File: config.mk
export PLATFORM = ihp-sg13g2
export DESIGN_NAME = qeciphy_faw_lock_ctrl
export DESIGN_NICKNAME = d
export VERILOG_FILES = /design/src/rtl/qeciphy_faw_lock_ctrl.sv
export SDC_FILE = /design/constraint.sdc
export NUM_CORES = 1
export LEC_CHECK = 0
export CELL_PAD_IN_SITES_DETAIL_PLACEMENT = 2
export CELL_PAD_IN_SITES_GLOBAL_PLACEMENT = 2
export CORE_MARGIN = 30
export CORE_UTILIZATION = 39
export DETAILED_ROUTE_END_ITERATION = 16
export DONT_BUFFER_PORTS = 1
export HOLD_SLACK_MARGIN = 0.03
export PLACE_DENSITY_LB_ADDON = 0.05
export SYNTH_ARGS = -nofsm -noshare
export SYNTH_HDL_FRONTEND = slang
export SYNTH_SLANG_ARGS = --single-unit
File: constraint.sdc
create_clock -name clk -period 1.4 [get_ports clk]
set_input_delay 0.28 -clock clk [delete_from_list [all_inputs] [get_ports clk]]
set_output_delay 0.28 -clock clk [all_outputs]
set_load 0.005 [all_outputs]
File: src/rtl/qeciphy_faw_lock_ctrl.sv
// Frame Alignment Word lock controller: hunts for the FAW, requests bitslips when
// none is found within a frame, verifies periodicity and tracks lock.
package qeciphy_pkg;

  function automatic logic is_faw(input logic [63:0] data, input logic valid);
    return valid && (data[39:32] == 8'hCB) && (data[7:0] == 8'hBC);
  endfunction

endpackage

module qeciphy_faw_lock_ctrl #(
  parameter int FAW_PERIOD   = 64,
  parameter int VERIFY_COUNT = 3,
  parameter int MISS_LIMIT   = 4,
  parameter int SLIP_WAIT    = 32
) (
  input  logic        clk,
  input  logic        rst,
  input  logic        align_en,
  input  logic [63:0] rx_data,
  input  logic        rx_valid,
  output logic        rx_slip,
  output logic        locked,
  output logic        faw_strobe,
  output logic [1:0]  state,
  output logic [7:0]  slip_count
);

  localparam int POS_W   = $clog2(FAW_PERIOD) + 1;
  localparam int MATCH_W = $clog2(VERIFY_COUNT) + 1;
  localparam int MISS_W  = $clog2(MISS_LIMIT) + 1;
  localparam int WAIT_W  = $clog2(SLIP_WAIT) + 1;

  localparam logic [POS_W-1:0]   POS_LAST   = POS_W'(FAW_PERIOD);
  localparam logic [POS_W-1:0]   HUNT_LAST  = POS_W'(FAW_PERIOD - 1);
  localparam logic [MATCH_W-1:0] MATCH_LAST = MATCH_W'(VERIFY_COUNT - 1);
  localparam logic [MISS_W-1:0]  MISS_LAST  = MISS_W'(MISS_LIMIT - 1);
  localparam logic [WAIT_W-1:0]  WAIT_LOAD  = WAIT_W'(SLIP_WAIT - 1);

  typedef enum logic [1:0] {
    ST_HUNT   = 2'd0,
    ST_SLIP   = 2'd1,
    ST_VERIFY = 2'd2,
    ST_LOCKED = 2'd3
  } state_t;

  state_t               state_q, state_d;
  logic [POS_W-1:0]     pos_q, pos_d;
  logic [POS_W-1:0]     hunt_q, hunt_d;
  logic [MATCH_W-1:0]   match_q, match_d;
  logic [MISS_W-1:0]    miss_q, miss_d;
  logic [WAIT_W-1:0]    wait_q, wait_d;
  logic [7:0]           slip_cnt_q, slip_cnt_d;
  logic                 slip_q, slip_d;
  logic                 strobe_q, strobe_d;
  logic                 locked_q, locked_d;

  logic faw_hit;
  logic at_exp;

  assign faw_hit = qeciphy_pkg::is_faw(rx_data, rx_valid);
  // pos_q is the position of the word currently on rx_data relative to the anchor
  assign at_exp  = rx_valid && (pos_q == POS_LAST);

  // State register and all registered outputs
  always_ff @(posedge clk) begin
    if (rst) begin
      state_q    <= ST_HUNT;
      pos_q      <= '0;
      hunt_q     <= '0;
      match_q    <= '0;
      miss_q     <= '0;
      wait_q     <= '0;
      slip_cnt_q <= '0;
      slip_q     <= 1'b0;
      strobe_q   <= 1'b0;
      locked_q   <= 1'b0;
    end else begin
      state_q    <= state_d;
      pos_q      <= pos_d;
      hunt_q     <= hunt_d;
      match_q    <= match_d;
      miss_q     <= miss_d;
      wait_q     <= wait_d;
      slip_cnt_q <= slip_cnt_d;
      slip_q     <= slip_d;
      strobe_q   <= strobe_d;
      locked_q   <= locked_d;
    end
  end

  // Next-state logic
  always_comb begin
    state_d = state_q;
    if (!align_en) begin
      state_d = ST_HUNT;
    end else begin
      case (state_q)
        ST_HUNT: begin
          if (faw_hit) begin
            state_d = ST_VERIFY;
          end else if (rx_valid && (hunt_q == HUNT_LAST)) begin
            state_d = ST_SLIP;
          end
        end
        ST_SLIP: begin
          if (wait_q == '0) state_d = ST_HUNT;
        end
        ST_VERIFY: begin
          if (at_exp) begin
            if (!faw_hit)                     state_d = ST_HUNT;
            else if (match_q == MATCH_LAST)   state_d = ST_LOCKED;
          end
        end
        ST_LOCKED: begin
          if (at_exp && !faw_hit && (miss_q == MISS_LAST)) state_d = ST_HUNT;
        end
        default: state_d = ST_HUNT;
      endcase
    end
  end

  // Counter and output logic
  always_comb begin
    pos_d      = pos_q;
    hunt_d     = hunt_q;
    match_d    = match_q;
    miss_d     = miss_q;
    wait_d     = wait_q;
    slip_cnt_d = slip_cnt_q;
    slip_d     = 1'b0;
    strobe_d   = 1'b0;
    locked_d   = (state_d == ST_LOCKED);

    if (!align_en) begin
      pos_d   = '0;
      hunt_d  = '0;
      match_d = '0;
      miss_d  = '0;
      wait_d  = '0;
    end else begin
      case (state_q)
        ST_HUNT: begin
          if (faw_hit) begin
            pos_d    = POS_W'(1);
            hunt_d   = '0;
            strobe_d = 1'b1;
          end else if (rx_valid) begin
            if (hunt_q == HUNT_LAST) begin
              hunt_d     = '0;
              slip_d     = 1'b1;
              wait_d     = WAIT_LOAD;
              slip_cnt_d = (slip_cnt_q == 8'hFF) ? slip_cnt_q : slip_cnt_q + 8'd1;
            end else begin
              hunt_d = hunt_q + POS_W'(1);
            end
          end
        end
        ST_SLIP: begin
          if (wait_q != '0) begin
            wait_d = wait_q - WAIT_W'(1);
          end else begin
            pos_d   = '0;
            hunt_d  = '0;
            match_d = '0;
            miss_d  = '0;
          end
        end
        ST_VERIFY: begin
          if (at_exp) begin
            pos_d = POS_W'(1);
            if (faw_hit) begin
              strobe_d = 1'b1;
              match_d  = (match_q == MATCH_LAST) ? '0 : match_q + MATCH_W'(1);
            end else begin
              match_d = '0;
              pos_d   = '0;
            end
          end else if (rx_valid) begin
            pos_d = pos_q + POS_W'(1);
          end
        end
        ST_LOCKED: begin
          if (at_exp) begin
            pos_d = POS_W'(1);
            if (faw_hit) begin
              strobe_d = 1'b1;
              miss_d   = '0;
            end else if (miss_q == MISS_LAST) begin
              miss_d = '0;
              pos_d  = '0;
            end else begin
              miss_d = miss_q + MISS_W'(1);
            end
          end else if (rx_valid) begin
            pos_d = pos_q + POS_W'(1);
          end
        end
        default: begin
          pos_d = '0;
        end
      endcase
    end
  end

  assign state      = state_q;
  assign rx_slip    = slip_q;
  assign faw_strobe = strobe_q;
  assign locked     = locked_q;
  assign slip_count = slip_cnt_q;

endmodule
==> results of run 1 <==
-- power by group through the flow --
stage	clock, W	sequential, W	combinational, W
final	0.000505	0.00150	0.0000538
after global routing	0.000565	0.00150	0.0000627
after CTS	0.000527	0.00150	0.0000517
after detailed placement	0	0.00152	0.0000517
after global placement	0	0.00152	0.0000501
after floorplan	0	0.00152	0.0000436
-- final cells by class --
cell class	instances	area (µm²)
clock buffers	9	131
clock inverters	1	5.44
fillers	790	6120
inverters	15	81.6
multi-input cells	236	2430
flip-flops and latches	39	1910
tie cells	39	283
repair buffers	52	415
-- critical path: stages (launching register included) --
cell	delay (ns)
dfrbpq_1	0.19
and3_1	0.14
nand4_1	0.12
buf_4	0.12
or4_1	0.20
buf_4	0.11
nor3_1	0.13
mux2_1	0.19
-- worst max-delay path by stage --
stage | cells past startpoint | end | from | slack [ns]
global route | 7 | slip_count[2] | hunt_q[2] | 0.02
CTS | 7 | slip_count[1] | hunt_q[2] | 0.0009
detailed placement | 6 | slip_count[1] | rx_valid | -0.03
floorplan | 6 | locked | rx_valid | 0.12
finish | 7 | slip_count[2] | hunt_q[2] | 0.08
global placement | 6 | pos_q[4] | rx_valid | -0.001
-- through the flow --
| stage | util | power [W] | hold slack (ns) | setup TNS [ns] | cells |
|---|---|---|---|---|---|
| finish | 0.462 | 0.00206 | 0.110 | 0 | 391 |
| global route | 0.462 | 0.00213 | 0.0998 | 0 | 391 |
| CTS | 0.459 | 0.00208 | 0.103 | 0 | 390 |
| detailed placement | 0.447 | 0.00158 | 0.273 | -0.206 | 380 |
| global placement | 0.447 | 0.00157 | 0.264 | -0.00124 | 380 |
| floorplan | - | 0.00157 | 0.247 | 0 | 347 |
-- routing by layer --
layer | global-route usage | vias to the layer above | share of wire
Metal3 | 0.0789 | 26 | 0.41
Metal1 | - | 1287 | -
Metal5 | 0 | - | 0
Metal2 | 0.138 | 1145 | 0.58
Metal4 | 0 | 0 | 0.0076
-- logic make-up after synthesis --
group / Yosys count / synth area share
xor+xnor: 1 / 0.00318
buf+inv: 33 / 0.0528
mux: 7 / 0.0278
flops: 39 / 0.418
simple gates: 167 / 0.352
other cells: 1 / 0.00159
compound gates: 61 / 0.144
-- what timing repair did --
action / CTS / global route
resized for setup: 0 / 4
endpoints found under the setup margin: 0 / 9
endpoints found under the hold margin: 0 / 0
setup buffers: 0 / 1
-- registers in the layout (all words and copies together) (netlist names) --
name and flops:
faw_strobe 1, hunt_q 7, locked 1, match_q 3, miss_q 3, pos_q 7, rx_slip 1, slip_count 8
state 2, wait_q 6
-- cell usage in the layout (no fill, tap or decap) --
cell,n
dfrbpq_1,39
nor4_1,5
nand2b_1,6
nand2_1,30
a22oi_1,7
and2_1,7
nor3_2,4
buf_1,45
or3_1,3
nor2b_1,10
nand3b_1,2
xnor2_1,1
a21oi_1,20
nand4_1,19
and3_1,10
nor2_1,27
nor3_1,9
nand3_1,20
a21o_1,6
buf_2,4
or4_1,9
inv_1,16
nor4_2,2
mux2_1,7
buf_8,1
and4_1,4
o21ai_1,15
tiehi,39
buf_4,11
a221oi_1,13
==> impl_results.rst, run 1 <==
.. list-table::
   :header-rows: 1

   * - Metric
     - Value
   * - Number of CTS-inserted buffers
     - 9
   * - Post-route cell area
     - 0.00526 mm²
   * - Total die area
     - 0.0283 mm²
   * - Synth Instances
     - 309
   * - Hpwl dp
     - 8610 µm
   * - Routed wire per std cell
     - 27.7 µm
   * - Pin count of the biggest net entering global routing
     - 17
   * - Vertical die dimension
     - 168 µm
   * - Final number of max-transition violations
     - 0
   * - Reg-to-reg slack, setup
     - 0.08 ns
   * - HP Class
     - in2reg
   * - Fraction of post-synthesis cell area in the top cell type by area
     - 0.418
   * - Residual antenna-violating net count after detailed routing
     - 0
   * - Worst-case hold path end point
     - slip_count[6]
   * - Post-layout worst setup margin
     - 0.0846 ns
   * - CTS H-Tree Depth
     - 3
   * - Clock slew at reported path FFs
     - 0.05 ns
   * - Final weighted congestion in routability-driven placement
     - 0.504
   * - Well-tap cell count
     - 0
   * - Top post-synthesis cells by area
     - dfrbpq_1 (42%), nand2_1 (4.8%), nand4_1 (4.5%), nor2_1 (4.3%), a221oi_1 (4.1%)
   * - Maximum clock insertion buffer count
     - 2
   * - Dominant register cell in the synthesized netlist
     - dfrbpq_1
   * - IR drop worst, VDD
     - 0.00466 V
   * - X dimension of the die
     - 168 µm
   * - I/O pin total
     - 81
   * - Final critical-path required period
     - 1.32 ns
   * - Number of input and output port buffers inserted
     - 0
   * - FF+latch count, synth
     - 39
   * - Source of the worst hold timing path
     - rst
   * - Share of the clock period used by the worst path
     - 0.940
   * - Pins over their fanout limit
     - 0
   * - Hold violation count in the final report
     - 0
   * - Maximum fanout along the worst path
     - 5
   * - Clock network fraction of total power
     - 0.245
   * - First-pass DRT Iterations
     - 4
   * - Combinational group share of total power
     - 0.026
   * - Setup repair after global routing missed its margin
     - no
   * - Static power due to leakage
     - 383 nW
   * - Starting density of the core
     - 0.401
   * - Antenna violations before repair
     - 0
   * - Total global routing track utilization
     - 0.0526
   * - Mean cell area of the mapped netlist
     - 14.8 µm²
   * - Synth cell types
     - 30
   * - Skew-Pair Late Insertion Delay
     - 0.23 ns
   * - Worst clock skew on the final layout
     - 0.00968 ns
   * - Antenna cell count
     - 0
   * - Hold Buf Count CTS
     - 0
   * - Launch point of the worst reg-to-reg path
     - hunt_q[2]
   * - Status
     - finished, final reports clean
   * - Endpoints failing setup
     - 0
   * - Reg2reg end
     - slip_count[2]
   * - Endpoint class of the critical path
     - flip-flop
   * - Routed WL
     - 10,800 µm
   * - Share of post-route cells with drive strength above 1
     - 0.0563
   * - Sort of element at the start of the critical path
     - flip-flop
   * - Total Nets Final
     - 460
   * - Most instantiated library cell after synthesis
     - dfrbpq_1
   * - Metal3 routed WL
     - 4480 µm
   * - Power spent charging and discharging nets
     - 0.000306 W
   * - Number of DRC markers after the initial detailed-route iteration
     - 123
   * - Area growth syn-to-layout
     - 15.2%
   * - Leading cell types by count after synthesis
     - dfrbpq_1 (39), nand2_1 (30), nor2_1 (27), a21oi_1 (20), nand3_1 (20)
   * - Number of maximum-capacitance constraint violations
     - 0
   * - Standard cell core area
     - 0.0114 mm²
   * - Count of cells along the worst register-to-register path
     - 7
   * - Required time at the worst-slack endpoint
     - 1.51 ns
   * - Sequential cell fraction of total power
     - 0.729
   * - Number of vias per cell after detailed routing
     - 6.29
   * - Via count of the first global-routing pass
     - 2,629
   * - Worst-Margin Slew
     - 0.296 ns
   * - Class of the most critical setup path
     - reg2reg
   * - Placed inst area
     - 0.00509 mm²
   * - Cell taking the most area after synthesis
     - dfrbpq_1
   * - Row count
     - 28
   * - Cell Int Power
     - 0.00176 W
   * - CTS sink count
     - 39
   * - TritonCTS clock tree
     - done
   * - Cell Area, Synth
     - 0.00457 mm²
   * - Number of cells on the worst hold path
     - 1
   * - Routed vias
     - 2,458
   * - Sw Share
     - 0.148
   * - Endpoint arrival time on the critical path
     - 1.43 ns
   * - Worst relative slew slack
     - 0.882
   * - Routed length on Metal4
     - 82 µm
   * - DRC viols
     - 0
   * - YS warnings
     - 1
   * - First-pass GRT wire length
     - 17,100 µm
   * - Fraction of the yosys area taken by sequential cells
     - 0.418
   * - Congestion Overflow GR
     - 0
   * - Post-Place Worst Slack
     - -0.0334 ns
   * - Max Clk Rate
     - 760 MHz
   * - Ratio of total power to cell area
     - 392 mW/mm²
   * - Clk root buf
     - buf_4
   * - Metal2 wire length
     - 6250 µm
(Power assumes the default switching activity.)
==> run 2: changes to the inputs <==
--- a/config.mk
+++ b/config.mk
@@ -5,10 +5,10 @@
 export SDC_FILE = /design/constraint.sdc
 export NUM_CORES = 1
 export LEC_CHECK = 0
-export CELL_PAD_IN_SITES_DETAIL_PLACEMENT = 2
-export CELL_PAD_IN_SITES_GLOBAL_PLACEMENT = 2
+export CELL_PAD_IN_SITES_DETAIL_PLACEMENT = 1
+export CELL_PAD_IN_SITES_GLOBAL_PLACEMENT = 1
 export CORE_MARGIN = 30
-export CORE_UTILIZATION = 39
+export CORE_UTILIZATION = 40
 export DETAILED_ROUTE_END_ITERATION = 16
 export DONT_BUFFER_PORTS = 1
 export HOLD_SLACK_MARGIN = 0.03
==> impl_results.rst, run 2 (synthesis results as in run 1) <==
.. list-table::
   :header-rows: 1

   * - Metric
     - Value
   * - Setup repair after global routing missed its margin
     - no
   * - Setup crit start
     - hunt_q[1]
   * - Area growth syn-to-layout
     - 13.5%
   * - Maximum fanout along the worst path
     - 6 (+1)
   * - Worst-case hold path end point
     - slip_count[6]
   * - Hpwl dp
     - 7870 µm (-8.7%)
   * - Maximum clock insertion buffer count
     - 2 (unchanged)
   * - Final number of max-transition violations
     - 0 (unchanged)
   * - Launch point of the worst reg-to-reg path
     - hunt_q[1]
   * - Ratio of total power to cell area
     - 397 mW/mm² (+1.3%)
   * - Routed wire per std cell
     - 25.8 µm (-6.6%)
   * - Final sum of negative setup slack
     - 0 ns (unchanged)
   * - Number of maximum-capacitance constraint violations
     - 0 (unchanged)
   * - Cell count after placement
     - 373 (-1.8%)
   * - First-pass DRT Iterations
     - 4 (unchanged)
   * - Endpoints failing setup
     - 0 (unchanged)
   * - Share of post-route cells with drive strength above 1
     - 0.0521 (-0.00418)
   * - Reg2reg end
     - slip_count[4]
   * - Row count
     - 28 (unchanged)
   * - Total die area
     - 0.0278 mm² (-1.6%)
   * - Power spent charging and discharging nets
     - 0.000302 W (-1.3%)
   * - Antenna violations before repair
     - 0 (unchanged)
   * - Number of input and output port buffers inserted
     - 0 (unchanged)
   * - Total global routing track utilization
     - 0.0494 (-0.00319)
   * - Class of the most critical setup path
     - reg2reg
   * - Pin count of the biggest net entering global routing
     - 17 (unchanged)
   * - Sw Share
     - 0.147 (-0.00172)
   * - Via count of the first global-routing pass
     - 2,556 (-2.8%)
   * - Standard cell core area
     - 0.0113 mm² (-0.89%)
   * - Antenna cell count
     - 0 (unchanged)
   * - Well-tap cell count
     - 0 (unchanged)
   * - TritonCTS clock tree
     - done
   * - Number of DRC markers after the initial detailed-route iteration
     - 129 (+4.9%)
   * - Worst relative slew slack
     - 0.881 (about the same)
   * - Hold Buf Count CTS
     - 0 (unchanged)
   * - Library cell contributing the largest single delay on the critical path
     - or4_1
   * - Routed WL
     - 9930 µm (-8.2%)
   * - Total Nets Final
     - 453 (-1.5%)
   * - Worst clock skew on the final layout
     - 0.00762 ns (-0.00206 ns)
   * - Congestion Overflow GR
     - 0 (unchanged)
   * - Residual antenna-violating net count after detailed routing
     - 0 (unchanged)
   * - Endpoint arrival time on the critical path
     - 1.39 ns (-0.04 ns)
   * - Reg-to-reg slack, setup
     - 0.12 ns (+0.03 ns)
   * - Final critical-path required period
     - 1.28 ns (-0.0347 ns)
   * - Most common library cell in the layout ignoring fill and taps
     - buf_1
   * - Number of vias per cell after detailed routing
     - 6.29 (about the same)
   * - Static power due to leakage
     - 359 nW (-6.4%)
   * - Skew-Pair Late Insertion Delay
     - 0.23 ns (about the same)
   * - Sort of element at the start of the critical path
     - flip-flop
   * - Status
     - finished, final reports clean
   * - Endpoint class of the critical path
     - flip-flop
   * - Max Clk Rate
     - 781 MHz (+2.7%)
   * - X dimension of the die
     - 167 µm (-0.81%)
   * - Cell Int Power
     - 0.00176 W (about the same)
   * - HP Class
     - in2reg
   * - Peak per-stage delay on the critical path
     - 0.26 ns (+0.06 ns)
   * - Count of cells along the worst register-to-register path
     - 6 (-1)
   * - Number of cells in the finished layout apart from fillers
     - 384 (-1.8%)
   * - Number of CTS-inserted buffers
     - 9 (unchanged)
   * - Commonest non-fill, non-tap cells in the layout
     - buf_1 (40), dfrbpq_1 (39), tiehi (39)
   * - Sequential cell fraction of total power
     - 0.730 (about the same)
   * - Share of the clock period used by the worst path
     - 0.915 (-0.0248)
   * - Metal2 wire length
     - 5190 µm (-17%)
   * - Starting density of the core
     - 0.405 (+0.00362)
   * - Clk root buf
     - buf_4
   * - Clock network fraction of total power
     - 0.244 (about the same)
   * - First-pass GRT wire length
     - 16,200 µm (-5.1%)
   * - CTS sink count
     - 39 (unchanged)
   * - CTS H-Tree Depth
     - 3 (unchanged)
   * - Hold violation count in the final report
     - 0 (unchanged)
   * - Final weighted congestion in routability-driven placement
     - 0.510 (+1.2%)
   * - Metal3 routed WL
     - 4540 µm (+1.4%)
   * - Routed length on Metal4
     - 186 µm (+130%)
   * - Combinational group share of total power
     - 0.026 (about the same)
   * - DRC viols
     - 0 (unchanged)
   * - Series of cell instances along the critical path
     - and3_1 -> nand4_1 -> buf_2 -> or4_1 -> nor3_1 -> mux2_1
   * - Clock slew at reported path FFs
     - 0.05 ns (about the same)
   * - Number of flip-flops in the largest register
     - 8 (unchanged)
   * - IR drop worst, VDD
     - 0.00500 V (+7.3%)
   * - Routed vias
     - 2,415 (-1.7%)
   * - Required time at the worst-slack endpoint
     - 1.51 ns (about the same)
   * - Vertical die dimension
     - 167 µm (-0.81%)
   * - Worst-Margin Slew
     - 0.297 ns (+0.00103 ns)
   * - Pins over their fanout limit
     - 0 (unchanged)
   * - Source of the worst hold timing path
     - rst
   * - Number of cells on the worst hold path
     - 1 (unchanged)
   * - I/O pin total
     - 81 (unchanged)
-- run 2: cell types whose count changed in the layout (fill, tap and decap cells not counted), sizes merged --
cell,delta
buf,-7
-- run 2: worst max-delay path: cells and delay by family (launching register included) --
| kind | cells | cell delay (ns) |
|---|---|---|
| AND/OR/NAND/NOR | 4 | 0.68 |
| multiplexers | 1 | 0.19 |
| buffers and inverters | 1 | 0.11 |
| flip-flops | 1 | 0.19 |
-- run 2: final cells by class --
type,instances,area (µm²)
fill,813,6090
multi-input combinational,236,2430
sequential,39,1910
timing repair buffer,45,350
tie,39,283
clock buffer,9,131
inverter,15,81.6
clock inverter,1,5.44
-- run 2: how the worst max path moves through the flow --
| stage | to | slack [ns] | depth (start not counted) |
|---|---|---|---|
| global placement | locked | -0.06 | 6 |
| global route | slip_count[4] | 0.004 | 6 |
| detailed placement | locked | -0.07 | 6 |
| CTS | locked | 0.08 | 6 |
| floorplan | locked | 0.12 | 6 |
| finish | slip_count[4] | 0.12 | 6 |
-- run 2: timing repair --
item                                    CTS  global route
resized for setup                         0             3
endpoints found under the setup margin    0             7
endpoints found under the hold margin     0             0
setup buffers                             0             1
-- run 2: metal layers --
metal	track usage	vias to the layer above	part of all wire
Metal5	0	-	0
Metal4	0.00143	0	0.019
Metal1	-	1280	-
Metal3	0.0811	34	0.46
Metal2	0.119	1101	0.52
-- run 2: power by group through the flow --
stage                     registers, W   logic, W  clock network [W]
after floorplan                0.00152  0.0000436                  0
after global placement         0.00152  0.0000506                  0
after detailed placement       0.00152  0.0000520                  0
after CTS                      0.00150  0.0000521           0.000530
after global routing           0.00150  0.0000618           0.000563
final                          0.00151  0.0000535           0.000502
-- run 2: stage by stage --
stage	utilization	area, µm²	power, W	hold slack, ns	setup slack (ns)
5_1_grt	0.460	5190	0.00213	0.0838	0.00359
3_3_place_gp	0.446	5030	0.00157	0.259	-0.0607
3_5_place_dp	0.446	5030	0.00158	0.265	-0.0734
2_1_floorplan	-	4840	0.00157	0.247	0.124
4_1_cts	0.458	5160	0.00209	0.0964	0.0785
6_report	0.460	5190	0.00206	0.105	0.119
